### src/rtl/wb_arbiter_pkg.sv
`default_nettype none
// ============================================================================
// Module   : wb_arbiter_pkg
// Brief    : Shared widths and the result bundle type for the writeback stage.
// Revision : 1.0
// ============================================================================
package wb_arbiter_pkg;

  localparam int INST_ID_BITS = 6;
  localparam int PRN_BITS     = 6;
  localparam int MAX_OPERANDS = 3;
  localparam int DATA_BITS    = 64;

  typedef struct packed {
    logic [INST_ID_BITS-1:0]                 inst_id;
    logic [MAX_OPERANDS-1:0][PRN_BITS-1:0]   prn;
    logic [MAX_OPERANDS-1:0][DATA_BITS-1:0]  data;
    logic [MAX_OPERANDS-1:0]                 data_valid;
  } wb_bundle_t;

endpackage
`default_nettype wire

### src/rtl/wb_arbiter_fifo.sv
`default_nettype none
// ============================================================================
// Module   : wb_arbiter_fifo
// Brief    : Per-FU result bundle FIFO with push/pop/flush and next-count output.
// Revision : 1.0
// ============================================================================
module wb_arbiter_fifo
  import wb_arbiter_pkg::*;
#(
  parameter int DEPTH    = 4,
  parameter int CNT_BITS = $clog2(DEPTH) + 1
) (
  input  logic                clk,
  input  logic                rst_n,
  input  logic                flush,
  input  logic                push,
  input  wb_bundle_t          push_data,
  input  logic                pop,
  output logic [CNT_BITS-1:0] count_next,
  output wb_bundle_t          head,
  output logic                empty,
  output logic                overflow
);

  localparam int PTR_BITS = $clog2(DEPTH);

  wb_bundle_t          r_mem [DEPTH];
  logic [PTR_BITS-1:0] r_rd_ptr;
  logic [PTR_BITS-1:0] r_wr_ptr;
  logic [CNT_BITS-1:0] r_count;
  logic                w_full;
  logic                w_pop_ok;
  logic                w_push_ok;

  assign w_full    = (r_count == CNT_BITS'(DEPTH));
  assign empty     = (r_count == '0);
  assign w_pop_ok  = pop & ~empty & ~flush;
  // A full FIFO still accepts a push when its head leaves in the same cycle.
  assign w_push_ok = push & (~w_full | w_pop_ok) & ~flush;
  assign overflow  = push & w_full & ~w_pop_ok & ~flush;
  assign head      = r_mem[r_rd_ptr];

  always_comb begin
    count_next = r_count;
    if (flush) begin
      count_next = '0;
    end else begin
      count_next = r_count + CNT_BITS'(w_push_ok) - CNT_BITS'(w_pop_ok);
    end
  end

  always_ff @(posedge clk or negedge rst_n) begin
    if (!rst_n) begin
      r_rd_ptr <= '0;
      r_wr_ptr <= '0;
      r_count  <= '0;
    end else if (flush) begin
      r_rd_ptr <= '0;
      r_wr_ptr <= '0;
      r_count  <= '0;
    end else begin
      r_count <= count_next;
      if (w_pop_ok) begin
        r_rd_ptr <= r_rd_ptr + PTR_BITS'(1);
      end
      if (w_push_ok) begin
        r_wr_ptr <= r_wr_ptr + PTR_BITS'(1);
      end
    end
  end

  always_ff @(posedge clk) begin
    if (w_push_ok) begin
      r_mem[r_wr_ptr] <= push_data;
    end
  end

endmodule
`default_nettype wire

### src/rtl/wb_arbiter.sv
`default_nettype none
// ============================================================================
// Module   : wb_arbiter
// Brief    : Writeback arbiter: buffers FU results and round-robin retires up to
//            WB_WIDTH bundles per cycle to the PRF, wakeup and ROB.
// Revision : 1.0
// ============================================================================
module wb_arbiter
  import wb_arbiter_pkg::*;
#(
  parameter int FU_COUNT     = 4,
  parameter int WB_WIDTH     = 2,
  parameter int FIFO_DEPTH   = 4,
  parameter int STALL_MARGIN = 2
) (
  input  logic                                                 clk,
  input  logic                                                 rst,
  input  logic                                                 flush,
  input  logic [FU_COUNT-1:0]                                  fu_out_valid,
  input  logic [FU_COUNT-1:0][INST_ID_BITS-1:0]                fu_out_inst_id,
  input  logic [FU_COUNT-1:0][MAX_OPERANDS-1:0][PRN_BITS-1:0]  fu_out_prn,
  input  logic [FU_COUNT-1:0][MAX_OPERANDS-1:0][DATA_BITS-1:0] fu_out_data,
  input  logic [FU_COUNT-1:0][MAX_OPERANDS-1:0]                fu_out_data_valid,
  output logic [FU_COUNT-1:0]                                  fu_stall,
  output logic [WB_WIDTH-1:0][MAX_OPERANDS-1:0]                prf_wen,
  output logic [WB_WIDTH-1:0][MAX_OPERANDS-1:0][PRN_BITS-1:0]  prf_wprn,
  output logic [WB_WIDTH-1:0][MAX_OPERANDS-1:0][DATA_BITS-1:0] prf_wdata,
  output logic [WB_WIDTH-1:0]                                  cmp_valid,
  output logic [WB_WIDTH-1:0][INST_ID_BITS-1:0]                cmp_inst_id,
  output logic                                                 overflow_err
);

  localparam int FU_BITS  = (FU_COUNT > 1) ? $clog2(FU_COUNT) : 1;
  localparam int CNT_BITS = $clog2(FIFO_DEPTH) + 1;

  logic [1:0]                  r_rst_sync;
  logic                        w_rst_n;
  wb_bundle_t                  w_head [FU_COUNT];
  logic [FU_COUNT-1:0]         w_empty;
  logic [FU_COUNT-1:0]         w_ovf;
  logic [CNT_BITS-1:0]         w_count_next [FU_COUNT];
  logic [FU_COUNT-1:0]         w_pop;
  logic [WB_WIDTH-1:0]         w_lane_vld;
  logic [WB_WIDTH-1:0][FU_BITS-1:0] w_lane_fu;
  wb_bundle_t                  w_lane_bundle [WB_WIDTH];
  logic [FU_BITS-1:0]          w_rr_next;
  logic [FU_BITS-1:0]          r_rr_ptr;
  logic [FU_COUNT-1:0]         r_stall;
  logic                        r_overflow;

  // Assertion is immediate; release waits two clock edges.
  always_ff @(posedge clk or negedge rst) begin
    if (!rst) begin
      r_rst_sync <= 2'b00;
    end else begin
      r_rst_sync <= {r_rst_sync[0], 1'b1};
    end
  end

  assign w_rst_n = r_rst_sync[1];

  for (genvar i = 0; i < FU_COUNT; i++) begin : g_fifo
    wb_bundle_t w_in;

    assign w_in.inst_id    = fu_out_inst_id[i];
    assign w_in.prn        = fu_out_prn[i];
    assign w_in.data       = fu_out_data[i];
    assign w_in.data_valid = fu_out_data_valid[i];

    wb_arbiter_fifo #(
      .DEPTH    (FIFO_DEPTH),
      .CNT_BITS (CNT_BITS)
    ) u_fifo (
      .clk        (clk),
      .rst_n      (w_rst_n),
      .flush      (flush),
      .push       (fu_out_valid[i]),
      .push_data  (w_in),
      .pop        (w_pop[i]),
      .count_next (w_count_next[i]),
      .head       (w_head[i]),
      .empty      (w_empty[i]),
      .overflow   (w_ovf[i])
    );
  end

  // Each lane claims the first non-empty, not-yet-claimed FIFO in scan order
  // from rr_ptr, so lane k carries the k-th grant.
  always_comb begin
    logic [FU_BITS-1:0] idx;
    logic               found;
    idx        = '0;
    found      = 1'b0;
    w_pop      = '0;
    w_lane_vld = '0;
    w_lane_fu  = '0;
    w_rr_next  = r_rr_ptr;
    for (int k = 0; k < WB_WIDTH; k++) begin
      found = 1'b0;
      for (int i = 0; i < FU_COUNT; i++) begin
        if (int'(r_rr_ptr) + i >= FU_COUNT) begin
          idx = FU_BITS'(int'(r_rr_ptr) + i - FU_COUNT);
        end else begin
          idx = FU_BITS'(int'(r_rr_ptr) + i);
        end
        if (!found && !w_empty[idx] && !w_pop[idx]) begin
          found         = 1'b1;
          w_pop[idx]    = 1'b1;
          w_lane_vld[k] = 1'b1;
          w_lane_fu[k]  = idx;
          w_rr_next     = (idx == FU_BITS'(FU_COUNT - 1)) ? '0 : idx + FU_BITS'(1);
        end
      end
    end
  end

  always_comb begin
    for (int k = 0; k < WB_WIDTH; k++) begin
      w_lane_bundle[k] = w_head[w_lane_fu[k]];
    end
  end

  always_ff @(posedge clk or negedge w_rst_n) begin
    if (!w_rst_n) begin
      cmp_valid   <= '0;
      cmp_inst_id <= '0;
      prf_wen     <= '0;
      prf_wprn    <= '0;
      prf_wdata   <= '0;
    end else begin
      for (int k = 0; k < WB_WIDTH; k++) begin
        if (w_lane_vld[k] && !flush) begin
          cmp_valid[k]   <= 1'b1;
          cmp_inst_id[k] <= w_lane_bundle[k].inst_id;
          prf_wen[k]     <= w_lane_bundle[k].data_valid;
          prf_wprn[k]    <= w_lane_bundle[k].prn;
          prf_wdata[k]   <= w_lane_bundle[k].data;
        end else begin
          // Idle lanes keep address/data/id stable to avoid needless toggling.
          cmp_valid[k] <= 1'b0;
          prf_wen[k]   <= '0;
        end
      end
    end
  end

  always_ff @(posedge clk or negedge w_rst_n) begin
    if (!w_rst_n) begin
      r_rr_ptr   <= '0;
      r_stall    <= '0;
      r_overflow <= 1'b0;
    end else begin
      r_rr_ptr <= flush ? '0 : w_rr_next;
      for (int i = 0; i < FU_COUNT; i++) begin
        r_stall[i] <= !flush &&
                      ((CNT_BITS'(FIFO_DEPTH) - w_count_next[i]) <= CNT_BITS'(STALL_MARGIN));
      end
      if (|w_ovf) begin
        r_overflow <= 1'b1;
      end
    end
  end

  assign fu_stall     = r_stall;
  assign overflow_err = r_overflow;

endmodule
`default_nettype wire

### config.mk
export PLATFORM = asap7
export DESIGN_NAME = wb_arbiter
export DESIGN_NICKNAME = d
export VERILOG_FILES = /design/src/rtl/wb_arbiter_pkg.sv /design/src/rtl/wb_arbiter_fifo.sv /design/src/rtl/wb_arbiter.sv
export SDC_FILE = /design/constraint.sdc
export NUM_CORES = 2
export LEC_CHECK = 0
export CAP_MARGIN = 20
export CORE_UTILIZATION = 44
export CORNER = BC
export CTS_BUF_LIST = BUFx16f_ASAP7_75t_R
export CTS_CLUSTER_DIAMETER = 10
export DETAILED_ROUTE_END_ITERATION = 8
export DONT_BUFFER_PORTS = 1
export GPL_TIMING_DRIVEN = 1
export SYNTH_ARGS = -nofsm -noshare
export SYNTH_HDL_FRONTEND = slang
export SYNTH_SLANG_ARGS = --single-unit
### constraint.sdc
# times in ps, capacitances in fF
create_clock -name clk -period 1102 [get_ports clk]
set_clock_uncertainty 10 [all_clocks]
set_input_delay 55.1 -clock clk [delete_from_list [all_inputs] [get_ports clk]]
set_output_delay 55.1 -clock clk [all_outputs]
set_load 2 [all_outputs]
==> results.toml <==
[global_routing]
use_m2 = 0.2974
grtUsagem3 = 0.3399
grt.overflow.total = 0
grt_max_degree = 134
gr-max-usage-layer = "M3"
grt_pass1_wl_mm = 125.9
grtUsagem4 = 0.06614
grt_util_all_layers = 0.1554
first_global_vias = 186100

[detailed_routing]
drt-pass1-iter-count = 6
wl_per_cell_um = 3.091
vias_per_cell = 7.615
drt_iter0_drc = 5387
postRouteAntennaNets = 0
wl_m2_mm = 29.59
drcViolationCount = 0
wl_m3_mm = 49.92
vias = 231600
routed_wirelength_mm = 94.03
route.m4.wl_mm = 10.74

[sta]
worst_slew_pin_slew_ps = 417.7
rsz0062_at_grt = "no"
maxSlewViolCount = 240
final-hold-violation-count = 0
period_needed_ps = 685.1
min_period_over_period = 0.6217
setup_viol = 0
tns_ps = 0
slew_headroom = -0.3052
max_freq_ghz = 1.460

[worst_setup_path]
critPathMaxFanout = 112
worst_setup_path_end_kind = "register"
slowest_delay_ps = 99
rrSetupSlack_ps = 417
required_ps = 1190
crit_type = "register to register"
crit_chain = "INVx1, OR4x1, OA211x2, OA211x2, BUFx6f, AND3x4, BUFx16f, BUFx6f, AO21x2, BUFx2"
cp_top_family = "buffers and inverters"
cp-startpoint = "r_rr_ptr[1]$_DFFE_PN0P_"
critPathBufInv = 5
cp-endpoint = "g_fifo[2].u_fifo.r_mem[1][161]$_DFFE_PP_"
reg2regPathDepth = 10
reg2reg_to = "g_fifo[2].u_fifo.r_mem[1][161]$_DFFE_PP_"
critPathLaunchType = "register"
crit_slowest_cell = "DFFASRHQNx1"
worstReg2RegStart = "r_rr_ptr[1]$_DFFE_PN0P_"
arrival_ps = 773
crit_cells = 10

[yosys]
synth_warnings = 1
synth_fa_ha_area_frac = 0.0004739
synth-compound-area-share = 0.2501
synthCells = 22070
synth_xor_area_frac = 0.001303
synth_simple_gate_area_frac = 0.2366
syn_avg_cell_area_um2 = 0.1282
synth-seq-area-share = 0.4249
synth_comb_area_leader = "compound AO/OA/AOI/OAI gates"
netlist_area_um2 = 2831
synth_cell_types = 44
ys_ff_latch = 3981

[floorplanning]
coreArea_um2 = 6404
row_count = 296
dieWidth_um = 82.21
dieArea_um2 = 6758
die_h_um = 82.21
io_pins = 1328
initial_core_util = 0.4420

[finish]
fin_area_um2 = 3431
final_common_cell = "BUFx2"
fillers = 33440
areaGrowthSynthToFinish_pct = 21.23
fin_nets = 30070
diodes = 0
stdcell_count = 30420
final_cell_mix = "7979 x BUFx2, 3504 x DFFHQNx1, 3069 x NOR2x1"
drive_gt1_frac = 0.4681

[clock_network]
clk_path_buf_depth = 4
clk_latency_ps = 116
tritoncts = "done"
htreeDepth = 4
clock-sinks = 3981
root_buffer = "BUFx16f"
clkSlewWorstSetupHoldPaths_ps = 15
numCtsBuffers = 228
cts_setup_buffers = 0

[placement]
io_buffers = 0
place_inst = 22000
placed_area_um2 = 2744
gp_congestion = 0.6054
hpwl_mm = 62.27

[hold_path]
hold_class = "input pin to register"

[pwr]
p_leak_uw = 2.092
ir_drop_uv = 6272
power_density_nw_per_um2 = 10840
finalPower_uw = 37200

[status]
outcome = "complete, but fails checks"
failed_checks = "slew limit"

[run]
maxCapViolCount = 0
[flip-flops by register name, summed over array words and instances (netlist names)]
name and flops:
prf_wprn 36, g_fifo.u_fifo.r_rd_ptr 8, cmp_inst_id 12, g_fifo.u_fifo.r_mem 3504, r_rr_ptr 2, fu_stall 4
prf_wdata 384, g_fifo.u_fifo.r_wr_ptr 8, r_rst_sync 2, g_fifo.u_fifo.r_count 12, cmp_valid 2, overflow_err 1
prf_wen 6
[Yosys cell counts (all sizes together)]
cell type	count	area share
AOI211	2	0.00012
OA21	906	0.033
OR2	233	0.0072
AOI221	1	0.000072
AO22	8	0.00037
OAI21	15	0.00062
XNOR2	21	0.0012
AOI22	3	0.00015
OA22	1	0.000052
OR3	234	0.0072
NAND3	7	0.00058
XOR2	2	0.00011
AND4	437	0.016
AND5	3	0.00012
AOI21	651	0.027
OR5	4	0.00016
OR4	7	0.00025
MAJ	4	0.00019
OA222	216	0.013
NAND2	1995	0.062
AND2	1543	0.048
AO221	5	0.00026
DFFASRHQN	477	0.064
TIEHI	1	0.000015
AO32	5	0.00021
OA221	1	0.000082
OA211	1533	0.063
NOR3	1	0.000057
BUF	1841	0.059
INV	1786	0.028
FA	4	0.00029
AND3	31	0.00096
DFFHQN	3504	0.36
NOR2	3069	0.095
AO21	3523	0.11
[worst min-delay path, stage by stage]
cell and delay (ps):
BUFx2 12, BUFx2 13, BUFx2 13, BUFx2 14, BUFx2 16, AO21x1 16
[logic make-up (layout without fill, tap and decap cells)]
logic type      Yosys count  count (layout)
buf+inv                3627           10450
simple gates           7564            7564
compound gates         6870            6870
other cells               1             478
fa+ha+maj                 8               8
flops                  3981            3981
xor+xnor                 23              23
[timing repair]
item	4_1_cts	5_1_grt
hold endpoints to repair	3555	2000
resized for setup	0	0
hold buffers	4486	3493
[final cells by class]
type	count	area [um^2]	area share
tap	1039	30.30	0.008829
inverter	1786	78.48	0.02287
multi-input combinational	14470	1384	0.4032
sequential	3981	1203	0.3505
clock inverter	181	22.95	0.006688
tie	478	20.91	0.006093
clock buffer	243	77.94	0.02271
timing repair buffer	8244	614.8	0.1792
[worst min path at each step]
stage                                               end               startpoint  slack (ps)  cells past startpoint
2_1_floorplan                   r_rst_sync[1]$_DFF_PN0_  r_rst_sync[0]$_DFF_PN0_          21                      1
4_1_cts        g_fifo[2].u_fifo.r_mem[2][145]$_DFFE_PP_         fu_out_data[526]         -95                      1
5_1_grt        g_fifo[3].u_fifo.r_mem[2][164]$_DFFE_PP_         fu_out_data[737]        -0.4                      7
6_report         g_fifo[1].u_fifo.r_mem[1][3]$_DFFE_PP_         fu_out_data[192]          11                      6
3_5_place_dp                    r_rst_sync[1]$_DFF_PN0_  r_rst_sync[0]$_DFF_PN0_          22                      1
3_3_place_gp                    r_rst_sync[1]$_DFF_PN0_  r_rst_sync[0]$_DFF_PN0_          21                      1
[report_power, final]
part | switching [uW] | total, uW | internal [uW]
clock network | 2240 | 4370 | 2130
registers | 1810 | 11900 | 10100
logic | 10200 | 21000 | 10800
[layer usage]
layer	vias to the layer above	share of wire
M6	6	0.0013
M4	1831	0.11
M3	15410	0.53
M1	86790	-
M2	127500	0.31
M7	-	0
M5	58	0.039
[through the flow]
step	setup WS [ps]	util	hold WS, ps
detailed placement	489.6	0.4285	21.62
global placement	491.5	0.4285	21.21
finish	416.9	0.5358	11.03
global route	432.5	0.5358	-0.4015
CTS	477.8	0.4953	-95.06
floorplan	136.4	-	20.83
Power figures use the tool's default switching activity.
